==> src/rtl/alu_pkg.sv <==
// Shared constants for the ALU issue/writeback slice: ALU Sel opcodes and
// controller state encoding.
package alu_pkg;

    localparam logic [2:0] OP_ADD = 3'b000;
    localparam logic [2:0] OP_AND = 3'b001;
    localparam logic [2:0] OP_OR  = 3'b010;
    localparam logic [2:0] OP_MUL = 3'b011;
    localparam logic [2:0] OP_SUB = 3'b100;
    localparam logic [2:0] OP_SLT = 3'b101;

    localparam logic [1:0] ST_IDLE = 2'd0;
    localparam logic [1:0] ST_EXEC = 2'd1;
    localparam logic [1:0] ST_WB   = 2'd2;

endpackage

==> src/rtl/alu_regfile.sv <==
// Register file: two combinational read ports, one synchronous write port.
// r0 is never written, so it reads as zero after reset.
module alu_regfile #(
    parameter  int DATA_W = 32,
    parameter  int NREGS  = 8,
    localparam int ADDR_W = $clog2(NREGS)
) (
    input  logic              CLK,
    input  logic              RST,
    input  logic              we,
    input  logic [ADDR_W-1:0] waddr,
    input  logic [DATA_W-1:0] wdata,
    input  logic [ADDR_W-1:0] raddr1,
    output logic [DATA_W-1:0] rdata1,
    input  logic [ADDR_W-1:0] raddr2,
    output logic [DATA_W-1:0] rdata2
);

    logic [DATA_W-1:0] regs [NREGS];

    always_ff @(posedge CLK) begin
        if (RST) begin
            for (int i = 0; i < NREGS; i++) regs[i] <= '0;
        end else if (we && (waddr != '0)) begin
            regs[waddr] <= wdata;
        end
    end

    assign rdata1 = regs[raddr1];
    assign rdata2 = regs[raddr2];

endmodule

==> src/rtl/alu_issue_ctrl.sv <==
// Issue/writeback controller in front of the registered ALU: one instruction
// in flight, load-immediates complete in a single cycle.
//
// state   | meaning
// IDLE    | ready; LD completes here, ALU op latches operands and goes to EXEC
// EXEC    | ALU registers its result; operands held stable
// WB      | capture alu_r into rf[rd] and pulse res_valid
module alu_issue_ctrl
    import alu_pkg::*;
#(
    parameter  int DATA_W = 32,
    parameter  int NREGS  = 8,
    localparam int ADDR_W = $clog2(NREGS)
) (
    input  logic              CLK,
    input  logic              RST,
    input  logic              in_valid,
    output logic              in_ready,
    input  logic              in_ld,
    input  logic [2:0]        in_op,
    input  logic [ADDR_W-1:0] in_rd,
    input  logic [ADDR_W-1:0] in_rs1,
    input  logic [ADDR_W-1:0] in_rs2,
    input  logic [DATA_W-1:0] in_imm,
    output logic [DATA_W-1:0] alu_a,
    output logic [DATA_W-1:0] alu_b,
    output logic [2:0]        alu_sel,
    input  logic [DATA_W-1:0] alu_r,
    input  logic              alu_z,
    output logic              res_valid,
    output logic [ADDR_W-1:0] res_rd,
    output logic [DATA_W-1:0] res_data,
    output logic              res_zero
);

    logic [1:0]        state;
    logic [ADDR_W-1:0] rd_q;
    logic              accept;
    logic              rf_we;
    logic [ADDR_W-1:0] rf_waddr;
    logic [DATA_W-1:0] rf_wdata;
    logic [DATA_W-1:0] rs1_data;
    logic [DATA_W-1:0] rs2_data;

    assign in_ready = (state == ST_IDLE);
    assign accept   = in_valid && in_ready;

    // LD writes from the instruction port; WB writes the ALU result. They
    // can never coincide because WB is not a ready state.
    always_comb begin
        rf_we    = 1'b0;
        rf_waddr = in_rd;
        rf_wdata = in_imm;
        if (accept && in_ld) begin
            rf_we = 1'b1;
        end else if (state == ST_WB) begin
            rf_we    = 1'b1;
            rf_waddr = rd_q;
            rf_wdata = alu_r;
        end
    end

    alu_regfile #(
        .DATA_W(DATA_W),
        .NREGS (NREGS)
    ) u_rf (
        .CLK   (CLK),
        .RST   (RST),
        .we    (rf_we),
        .waddr (rf_waddr),
        .wdata (rf_wdata),
        .raddr1(in_rs1),
        .rdata1(rs1_data),
        .raddr2(in_rs2),
        .rdata2(rs2_data)
    );

    always_ff @(posedge CLK) begin
        if (RST) begin
            state     <= ST_IDLE;
            rd_q      <= '0;
            alu_a     <= '0;
            alu_b     <= '0;
            alu_sel   <= '0;
            res_valid <= 1'b0;
            res_rd    <= '0;
            res_data  <= '0;
            res_zero  <= 1'b0;
        end else begin
            res_valid <= 1'b0;
            case (state)
                ST_IDLE: begin
                    if (accept && in_ld) begin
                        res_valid <= 1'b1;
                        res_rd    <= in_rd;
                        res_data  <= in_imm;
                        res_zero  <= (in_imm == '0);
                    end else if (accept) begin
                        alu_a   <= rs1_data;
                        alu_b   <= rs2_data;
                        alu_sel <= in_op;
                        rd_q    <= in_rd;
                        state   <= ST_EXEC;
                    end
                end
                ST_EXEC: state <= ST_WB;
                ST_WB: begin
                    res_valid <= 1'b1;
                    res_rd    <= rd_q;
                    res_data  <= alu_r;
                    res_zero  <= alu_z;
                    state     <= ST_IDLE;
                end
                default: state <= ST_IDLE;
            endcase
        end
    end

endmodule

==> config.mk <==
export PLATFORM = asap7
export DESIGN_NAME = alu_issue_ctrl
export DESIGN_NICKNAME = d
export VERILOG_FILES = /design/src/rtl/alu_pkg.sv /design/src/rtl/alu_regfile.sv /design/src/rtl/alu_issue_ctrl.sv
export SDC_FILE = /design/constraint.sdc
export NUM_CORES = 1
export LEC_CHECK = 0
export BUFFER_PORTS_ARGS = -buffer_cell BUFx2_ASAP7_75t_R
export CAP_MARGIN = 10
export CORE_AREA = 2 2 29 29.2
export CORNER = BC
export DETAILED_ROUTE_END_ITERATION = 10
export DIE_AREA = 0 0 31 31.2
export SYNTH_ARGS = -nofsm -noshare
export SYNTH_HDL_FRONTEND = slang
export SYNTH_SLANG_ARGS = --single-unit
==> constraint.sdc <==
# times in ps, capacitances in fF
create_clock -name CLK -period 260 [get_ports CLK]
set_input_delay 13 -clock CLK [delete_from_list [all_inputs] [get_ports CLK]]
set_output_delay 13 -clock CLK [all_outputs]
set_load 2 [all_outputs]
==> impl_results.md, run 1 <==
* Final setup viols at 0
* R2R cell count at 7
* Routability cong. at 0.580
* Worst clock skew at 7.63 ps
* Switching Fraction at 0.272
* Maximum VDD drop at roughly 6.0 mV
* Seq/Total Area, Yosys at 0.374
* Critical path data arrival time at 296 ps
* Vias per inst at about 8.4
* Fmax at around 4200 MHz
* Total CTS buffers at 19
* DRC violations left at 0
* Final layout net count at 2,435
* Hold Path Class: in -> reg
* Clock sink count at roughly 330
* Unrepaired setup endpoints after global routing: no
* M2 usage at 0.234
* Grt ovf at 0
* Final slew viol count at 0
* Hold_ws at between 2 and 2.5 ps
* First-pass GRT wire length at around 12,000 um
* Post-CTS Setup Bufs at 0
* Sequential share of power at 0.474
* Tot Pwr at between 4 and 5 mW
* Yosys Warn Count at 1
* Rows at 100
* Final core occ at 0.397
* IO buf count at 185
* Die Height at ~31 um
* Hold path cells at 5
* Vias in the first global route at 18,942
* Crit path launch type: flop
* Power Density at about 15,000 mW/mm^2
* Antenna Nets Post-Route at 0
* Worst setup path class: reg -> reg
* Final hold violation count at 0
* Worst Setup End Kind: flop
* Drt pass-1 iters at 4
* Antenna Cells at 0
* Final wirelength at 8350 um
* Post-synthesis cell count at 2,176
* Setup TNS at 0 ps
* Internal Power at 3.14 mW
* Share of cells above drive strength 1 at 0.276
* CTS H-tree depth at 1
* Root buf cell: BUFx8
* MaxCap Viol Count at 0
* Post-cts resize count at 0
* Initial Utilization at 0.357
* M3 GRT Util at 0.189
* Logic pwr share at 0.161
* Clock network power share at 0.366
* Critical Path RT at about 320 ps
* Gr usage total at 0.0983
* Vias at roughly 22,000
* Mapped Nets at 2,257
* Post-DP HPWL at approximately 5400 um
* Status: completed
* Largest net degree at the start of global routing at 75
* Period minus WS final at approximately 240 ps
* Worst rel slew slack at 0.167
* Worst skew pair latency at around 71 ps
* Io pins at 186
* Clock buffer depth at 3
* Avg WL per Cell at 3.19 um
* Avg Inst Size Synth at between 0.1 and 0.15 um^2
* Iter 0 DRT Violations at ~640
* Final worst-path cycle share at 0.919
* Flops & latches, synth at 333
* Sw Pwr at ~1.2 mW
* Cell area after synthesis at 260 um^2
* TritonCTS clock tree: built
* Yosys cell types at 30
* GRT busiest layer: M2
* Worst-path maximum fanout at 36
* Synthesis-to-layout area growth at 11.1%
* Die W at approximately 31 um
* Core Region at 728 um^2
* Tightest Pin Transition at between 200 and 300 ps
* Die area at 967 um^2
* LEAKAGE at 187 nW
* Clk pin slew, worst setup/hold paths at 24 ps
* Fillers at ~3,500
* M4 Use GR at 0.0425
## synthesized netlist by cell type, drive strengths merged
cell type | n | share of area
OA211 | 135 | 0.061
AND4 | 1 | 0.00039
AND2 | 2 | 0.00067
OR4 | 8 | 0.0031
AO32 | 97 | 0.044
AOI21 | 3 | 0.0013
AND3 | 227 | 0.076
OAI22 | 9 | 0.0050
NAND3 | 1 | 0.00062
AO221 | 64 | 0.036
INV | 252 | 0.043
NAND2 | 145 | 0.050
NOR2 | 259 | 0.087
AO21 | 294 | 0.10
OR2 | 1 | 0.00034
AOI211 | 1 | 0.00067
DFFHQN | 333 | 0.37
AO22 | 24 | 0.012
OA21 | 33 | 0.013
OAI21 | 2 | 0.00090
OR5 | 2 | 0.00090
OR3 | 68 | 0.023
AO211 | 1 | 0.00090
BUF | 214 | 0.065
## logic make-up after synthesis
group	after synthesis	synth area share
flip-flops	333	0.374
AO/OA/AOI/OAI	663	0.277
buffers and inverters	466	0.108
AND/OR/NAND/NOR	714	0.242
## power groups by stage
| stage | clock network, mW | logic (mW) | registers, mW |
|---|---|---|---|
| global placement | 0 | 0.646 | 2.11 |
| floorplan | 0 | 0.492 | 2.11 |
| CTS | 1.58 | 0.689 | 2.05 |
| finish | 1.58 | 0.695 | 2.05 |
| detailed placement | 0 | 0.650 | 2.11 |
| global route | 1.64 | 0.719 | 2.05 |
## stage by stage
stage	setup slack, ps	cell area [um^2]	instances
CTS	29.9	289	2617
finish	21.0	289	2617
global placement	24.1	273	2483
global route	17.3	289	2617
detailed placement	25.5	273	2483
floorplan	46.4	260	2176
## final cells by class
class	count	area, um^2	area share
multi-input combinational	1377	135	0.467
clock inverter	2	0.496	0.00172
sequential	333	97.1	0.336
timing repair buffer	371	30.0	0.104
tap	251	7.32	0.0253
clock buffer	31	7.87	0.0273
inverter	252	11.1	0.0383
## critical path, stage by stage, from the launching register on
cell      delay (ps)
DFFHQNx1          41
BUFx3             22
AO211x2           22
INVx2              7
AND3x2            45
BUFx6f            31
AND3x1            24
AO21x1            12
## sequential cells by signal, summed over array words and instances, names as in the netlist
register   cells
res_rd         3
state          2
res_valid      1
u_rf.regs    224
rd_q           3
alu_sel        3
res_data      32
alu_a         32
res_zero       1
alu_b         32
## what timing repair did
action | 4_1_cts | 5_1_grt
setup endpoints to repair | 0 | 0
hold endpoints to repair | 123 | 0
hold buffers | 101 | 0
## layout by cell type (no fill, tap or decap), types with 2 or more instances in the layout
cell type    n
INVx2        3
INVx1      249
BUFx12       5
AO22x1      24
AO221x1     64
OR5x1        2
NAND2x1    141
AND3x1     226
AO32x1      97
BUFx3       59
NOR2x1     259
BUFx2      285
BUFx8        3
BUFx6f      28
OR3x1       68
DFFHQNx1   333
OA211x2    135
OR4x1        8
AO21x2      70
BUFx4f       4
BUFx16f     16
AND2x2       2
NAND2x2      4
OAI21x1      2
AO21x1     224
OAI22x1      9
AOI21x1      3
OA21x2      33
## metal layers
layer | up-vias | routed length, um
M6 | 0 | 0
M2 | 11881 | 3060
M1 | 7903 | -
M7 | - | 0
M3 | 1917 | 3760
M4 | 171 | 1340
M5 | 0 | 200
## worst paths after layout
| kind | from | to | slack [ps] |
|---|---|---|---|
| setup / recovery | state[1]$_SDFFE_PP0P_ | u_rf.regs[5][5]$_SDFFCE_PN0P_ | 21 |
| hold / removal | alu_r[3] | u_rf.regs[1][3]$_SDFFCE_PN0P_ | 2 |
| setup reg to reg | state[1]$_SDFFE_PP0P_ | u_rf.regs[5][5]$_SDFFCE_PN0P_ | 21 |
| hold reg to reg | res_data[29]$_SDFFE_PP0P_ | res_data[29]$_SDFFE_PP0P_ | 35 |
No activity file was read; power rests on OpenSTA's default activity.
==> run 2: changes to the inputs <==
--- a/config.mk
+++ b/config.mk
@@ -7,10 +7,11 @@
 export LEC_CHECK = 0
 export BUFFER_PORTS_ARGS = -buffer_cell BUFx2_ASAP7_75t_R
 export CAP_MARGIN = 10
-export CORE_AREA = 2 2 29 29.2
+export CORE_AREA = 2 2 23 23.2
 export CORNER = BC
 export DETAILED_ROUTE_END_ITERATION = 10
-export DIE_AREA = 0 0 31 31.2
+export DIE_AREA = 0 0 25 25.2
+export PLACE_DENSITY = 0.81
 export SYNTH_ARGS = -nofsm -noshare
 export SYNTH_HDL_FRONTEND = slang
 export SYNTH_SLANG_ARGS = --single-unit
==> run 2 against run 1 <==
Clock power barely moved. Hold slack improved by 3.5 ps. Clock-buffer cell count rose by 35. Cell area barely moved. Power rose by 0.79%. Wire length fell by 7.2%. Setup slack got worse by 11 ps.
==> impl_results.md, run 2 (synthesis gave the netlist of run 1 again) <==
* Logic pwr share at 0.161
* Final layout net count at 2,481
* M4 Use GR at 0.0698
* Final setup margin at about 9.6 ps
* Final worst-path cycle share at 0.963
* Critical path's slowest cell: AO32x1
* Critical path data arrival time at between 300 and 400 ps
* Iter 0 DRT Violations at 740
* Tot Pwr at 4.36 mW
* Gr usage total at 0.142
* Clock sink count at roughly 330
* Worst Setup End Kind: flop
* IO buf count at about 190
* Rows at between 70 and 80
* Sequential share of power at 0.472
* Fmax at between 3000 and 4000 MHz
* Most frequent cells in the layout: BUFx2, DFFHQNx1, NOR2x1, INVx1, AND3x1
* Root buf cell: BUFx4
* Io pins at 186
* Crit path cell chain: BUFx3 > AO211x2 > AOI21x1 > BUFx6f > AO32x1 > OA21x2
* Die Height at 25.2 um
* Placement Setup Slack at 25.4 ps
* Clock buffer depth at 3
* CTS H-tree depth at 2
* Synthesis-to-layout area growth at 11.1%
* Hold_ws at ~5.8 ps
* Power Density at about 15,000 mW/mm^2
* Placed Cells at ~2,400
* Clock network power share at 0.367
* Post-DP HPWL at between 4000 and 5000 um
* Hold Path Class: in -> reg
* Switching Fraction at 0.266
* Largest net degree at the start of global routing at 83
* Sw Pwr at 1.16 mW
* Worst rel slew slack at 0.184
* Vias per inst at approximately 8.6
* Routability cong. at between 0.5 and 0.6
* Worst-path maximum fanout at 64
* Maximum VDD drop at 6.02 mV
* GRT busiest layer: M2
* Antenna Cells at 0
* Final wirelength at 7750 um
* Antenna Nets Post-Route at 0
* Final slew viol count at 0
* Worst skew pair latency at 75 ps
* Core Region at ~430 um^2
* Max stage delay on crit path at about 44 ps
* Final hold violation count at 0
* Die area at between 600 and 700 um^2
* Internal Power at 3.20 mW
* Area of placed instances at approximately 270 um^2
* Die W at around 25 um
* Cell area after layout at a little under 300 um^2
* Final setup viols at 0
* Vias at about 22,000
* Drt pass-1 iters at 5
* Clk pin slew, worst setup/hold paths at ~12 ps
* Period minus WS final at between 200 and 300 ps
* Share of cells above drive strength 1 at 0.294
* Critical Path RT at around 330 ps
* DRC violations left at 0
* Unrepaired setup endpoints after global routing: no
* Max reg flops at about 220
* M2 usage at 0.318
* TritonCTS clock tree: built
* Avg WL per Cell at ~3.0 um
* Total CTS buffers at 39
* LEAKAGE at between 150 and 200 nW
* Status: completed
* Vias in the first global route at 19,674
* Initial Utilization at 0.598
* Setup TNS at 0 ps
* First-pass GRT wire length at about 11,000 um
* Leading cell type in the layout, fill and taps excluded: BUFx2
* MaxCap Viol Count at 0
* M3 GRT Util at 0.279
* Grt ovf at 0
* Worst clock skew at 4.42 ps
* Largest Register: u_rf.regs
* Tightest Pin Transition at between 200 and 300 ps
* Final core occ at 0.665
* Worst setup path class: reg -> reg
* Post-route insts no fill at 2,580
* Crit path launch type: flop
[run 2: final cells by class]
| cell class | count | area (um^2) |
|---|---|---|
| Fill cell | 2176 | 146 |
| Multi-Input combinational cell | 1377 | 135 |
| Sequential cell | 333 | 97.1 |
| Timing Repair Buffer | 397 | 31.8 |
| Inverter | 252 | 11.1 |
| Clock buffer | 66 | 9.45 |
| Tap cell | 154 | 4.49 |
| Clock inverter | 1 | 0.0729 |
[run 2: repair_timing]
item,in CTS,in global routing
hold endpoints to repair,248,0
resized for setup,0,0
setup buffers,0,0
hold buffers,136,0
[run 2: routing by layer]
metal,vias to the layer above,wire length (um)
M1,8009,-
M2,11534,2290
M3,2413,3560
M4,290,1660
M5,6,239
M6,0,5
M7,-,0
[run 2: power groups by stage]
| stage | Clock, mW | Combinational (mW) | Sequential, mW |
|---|---|---|---|
| floorplan | 0 | 0.492 | 2.11 |
| global placement | 0 | 0.624 | 2.11 |
| detailed placement | 0 | 0.629 | 2.11 |
| CTS | 1.59 | 0.684 | 2.05 |
| global route | 1.65 | 0.719 | 2.06 |
| finish | 1.60 | 0.701 | 2.05 |
[run 2: worst paths after layout]
| path | startpoint | to | slack, ps | cells past startpoint |
|---|---|---|---|---|
| max | state[1]$_SDFFE_PP0P_ | u_rf.regs[2][20]$_SDFFCE_PN0P_ | 10 | 6 |
| min | alu_r[6] | res_data[6]$_SDFFE_PP0P_ | 6 | 4 |
| max reg2reg | state[1]$_SDFFE_PP0P_ | u_rf.regs[2][20]$_SDFFCE_PN0P_ | 10 | 6 |
| min reg2reg | res_data[25]$_SDFFE_PP0P_ | res_data[25]$_SDFFE_PP0P_ | 36 | 1 |
[run 2: critical path: cells and delay by family (launching register included)]
family | cells | cell delay (ps)
AOI/OAI and AO/OA | 4 | 107
buffers and inverters | 2 | 48
DFF | 1 | 42
==> run 3: changes to the inputs <==
--- a/config.mk
+++ b/config.mk
@@ -5,12 +5,13 @@
 export SDC_FILE = /design/constraint.sdc
 export NUM_CORES = 1
 export LEC_CHECK = 0
+export ABC_AREA = 1
 export BUFFER_PORTS_ARGS = -buffer_cell BUFx2_ASAP7_75t_R
 export CAP_MARGIN = 10
-export CORE_AREA = 2 2 23 23.2
+export CORE_AREA = 2 2 24.3 24.5
 export CORNER = BC
 export DETAILED_ROUTE_END_ITERATION = 10
-export DIE_AREA = 0 0 25 25.2
+export DIE_AREA = 0 0 26.3 26.5
 export PLACE_DENSITY = 0.81
 export SYNTH_ARGS = -nofsm -noshare
 export SYNTH_HDL_FRONTEND = slang
==> run 3 against run 2 <==
Clock skew up 2.9 ps. Combinational power increased by 34%. Sequential share of layout area shrank 3.5 points. Fmax grew 1.5%. Wire length down 7.8%. Non-clock buffer count fell by 10. Cell count increased by 2.6%.
==> impl_results.md, run 3 <==
* Drt pass-1 iters at 4
* Max stage delay on crit path at about 57 ps
* Vias in the first global route at slightly below 20,000
* Unrepaired setup endpoints after global routing: no
* Critical Path RT at between 300 and 400 ps
* Worst rel slew slack at 0.447
* Setup TNS at 0 ps
* CTS H-tree depth at 1
* Post-DP HPWL at 4930 um
* Die Height at approximately 27 um
* Crit path cell chain: NAND2x2 > BUFx3 > AOI21x1 > NAND2x1 > OAI21x1 > BUFx3 > OAI21x1
* GRT busiest layer: M2
* CP top delay family: buffers and inverters
* Most common cell in the synthesized netlist: OAI21x1
* Worst-path maximum fanout at 22
* Power Density at around 14,000 mW/mm^2
* Vias per inst at around 8
* Total CTS buffers at 19
* Status: completed
* Io pins at roughly 190
* Leading cell type in the layout, fill and taps excluded: OAI21x1
* IO buf count at ~190
* Worst Setup End Kind: flop
* Synth top cells by count: OAI21x1, DFFHQNx1, NAND2x1, AOI21x1, INVx1
* Cell area after synthesis at 295 um^2
* Tot Pwr at 4.49 mW
* Final hold violation count at 0
* M2 usage at 0.272
* Maximum VDD drop at ~6.5 mV
* Crit path launch type: flop
* Rows at 82
* Root buf cell: BUFx8
* Yosys Warn Count at 1
* Synthesis-to-layout area growth at 9.31%
* Buf/Inv on CP at 2
* TritonCTS clock tree: built
* Iter 0 DRT Violations at about 280
* Most frequent cells in the layout: OAI21x1, DFFHQNx1, BUFx2, NAND2x1, AOI21x1
* Cell taking the most area after synthesis: DFFHQNx1
* Tightest Pin Transition at around 180 ps
* Largest net degree at the start of global routing at 65
* Final wirelength at between 7000 and 8000 um
* MaxCap Viol Count at 0
* Core Region at approximately 500 um^2
* Die area at ~700 um^2
* Avg WL per Cell at between 2 and 3 um
* M3 GRT Util at 0.263
* LEAKAGE at around 190 nW
* Vias at ~21,000
* Ys async rst share at 0
* Final layout net count at about 2,600
* Final worst-path cycle share at 0.949
* Flops & latches, synth at approximately 330
* Critical path's slowest cell: DFFHQNx2
* Final slew viol count at 0
* Share of cells above drive strength 1 at 0.275
* Die W at between 20 and 30 um
* Clock sink count at 333
* Hold Path Class: in -> reg
* Largest Register: u_rf.regs
* Seq/Total Area, Yosys at 0.329
* Yosys top cell area share at 0.329
* Worst setup path class: reg -> reg
* Gr usage total at 0.121
* Fmax at between 4000 and 5000 MHz
* Worst skew pair latency at 70 ps
* Mapped Nets at roughly 2,400
* First-pass GRT wire length at ~11,000 um
* DRC violations left at 0
* Routability cong. at roughly 0.57
* Yosys cell types at 24
* Dominant cells by area after synthesis: DFFHQNx1, OAI21x1, NAND3x1
* Initial Utilization at 0.599
* Clk pin slew, worst setup/hold paths at 17 ps
* Period minus WS final at roughly 250 ps
* M4 Use GR at 0.0231
* Final setup viols at 0
* Critical path data arrival time at about 300 ps
* Worst clock skew at 7.34 ps
* Post-synthesis cell count at between 2,000 and 2,500
* Clock buffer depth at 3
* Top_reg_cell synth: DFFHQNx1
* Max reg flops at roughly 220
* Antenna Cells at 0
* Avg Inst Size Synth at about 0.13 um^2
* Antenna Nets Post-Route at 0
* Grt ovf at 0
==> run 3: cell types whose count changed in the layout (fill, tap and decap cells not counted), sizes merged, moves of 145 or more <==
| cell | change |
|---|---|
| NAND2 | +145 |
| AND3 | -225 |
| AOI21 | +256 |
| OA21 | +201 |
| OAI21 | +359 |
| NAND3 | +226 |
| NOR2 | -230 |
| AO21 | -260 |
==> run 3: layer usage <==
metal | share of wire | wire length [um] | vias to the layer above
M5 | 0.033 | 238 | 0
M7 | 0 | 0 | -
M3 | 0.51 | 3670 | 1404
M6 | 0 | 0 | 0
M4 | 0.11 | 750 | 199
M1 | - | - | 7949
M2 | 0.35 | 2490 | 11700
==> run 3: final cells by class <==
type	instances	area, um^2
fill	2435	170
multi-input combinational	1476	169
sequential	333	97.1
timing repair buffer	387	32.0
inverter	253	11.4
clock buffer	28	7.04
tap	164	4.78
clock inverter	6	0.846
==> run 3: stage by stage <==
step           std cells  setup slack (ps)  hold WS [ps]  utilization  cell area [um^2]
2_1_floorplan       2284              55.2          18.6            -               295
3_3_place_gp        2510              19.7          28.3        0.623               307
3_5_place_dp        2510              15.1          28.8        0.623               307
4_1_cts             2645              10.5        0.0859        0.654               322
5_1_grt             2647              5.23         0.681        0.655               323
6_report            2647              13.2          2.08        0.655               323
==> run 3: logic make-up (layout without fill, tap and decap cells) <==
logic type	Yosys count	count (layout)	share of synthesized area
flip-flops	333	333	0.329
buffers and inverters	475	674	0.0978
AO/OA/AOI/OAI	923	923	0.352
AND/OR/NAND/NOR	553	553	0.221
==> run 3: repair_timing <==
item                                   in CTS  in global routing
resized for setup                           0                  1
hold buffers                              101                  2
endpoints found under the hold margin     286                  3
setup endpoints to repair                   0                  4
setup buffers                               0                  0
==> run 3: final timing paths <==
| kind | endpoint | startpoint | slack (ps) | cells past startpoint |
|---|---|---|---|---|
| worst max-delay path | u_rf.regs[6][12]$_SDFFCE_PN0P_ | state[0]$_SDFFE_PP0P_ | 13 | 7 |
| worst max register to register | u_rf.regs[6][12]$_SDFFCE_PN0P_ | state[0]$_SDFFE_PP0P_ | 13 | 7 |
| worst min register to register | u_rf.regs[4][24]$_SDFFCE_PN0P_ | u_rf.regs[4][24]$_SDFFCE_PN0P_ | 35 | 1 |
| worst min-delay path | u_rf.regs[6][26]$_SDFFCE_PN0P_ | alu_r[26] | 2 | 5 |
==> run 3: worst register-to-register path: stages, from the launching register on <==
cell and delay (ps):
DFFHQNx2 57, NAND2x2 26, BUFx3 27, AOI21x1 22, NAND2x1 23, OAI21x1 11
BUFx3 35, OAI21x1 31
==> run 3: report_power, final <==
group	switching (mW)	internal (mW)
Clock	0.728	0.773
Combinational	0.607	0.332
Sequential	0.0359	2.02
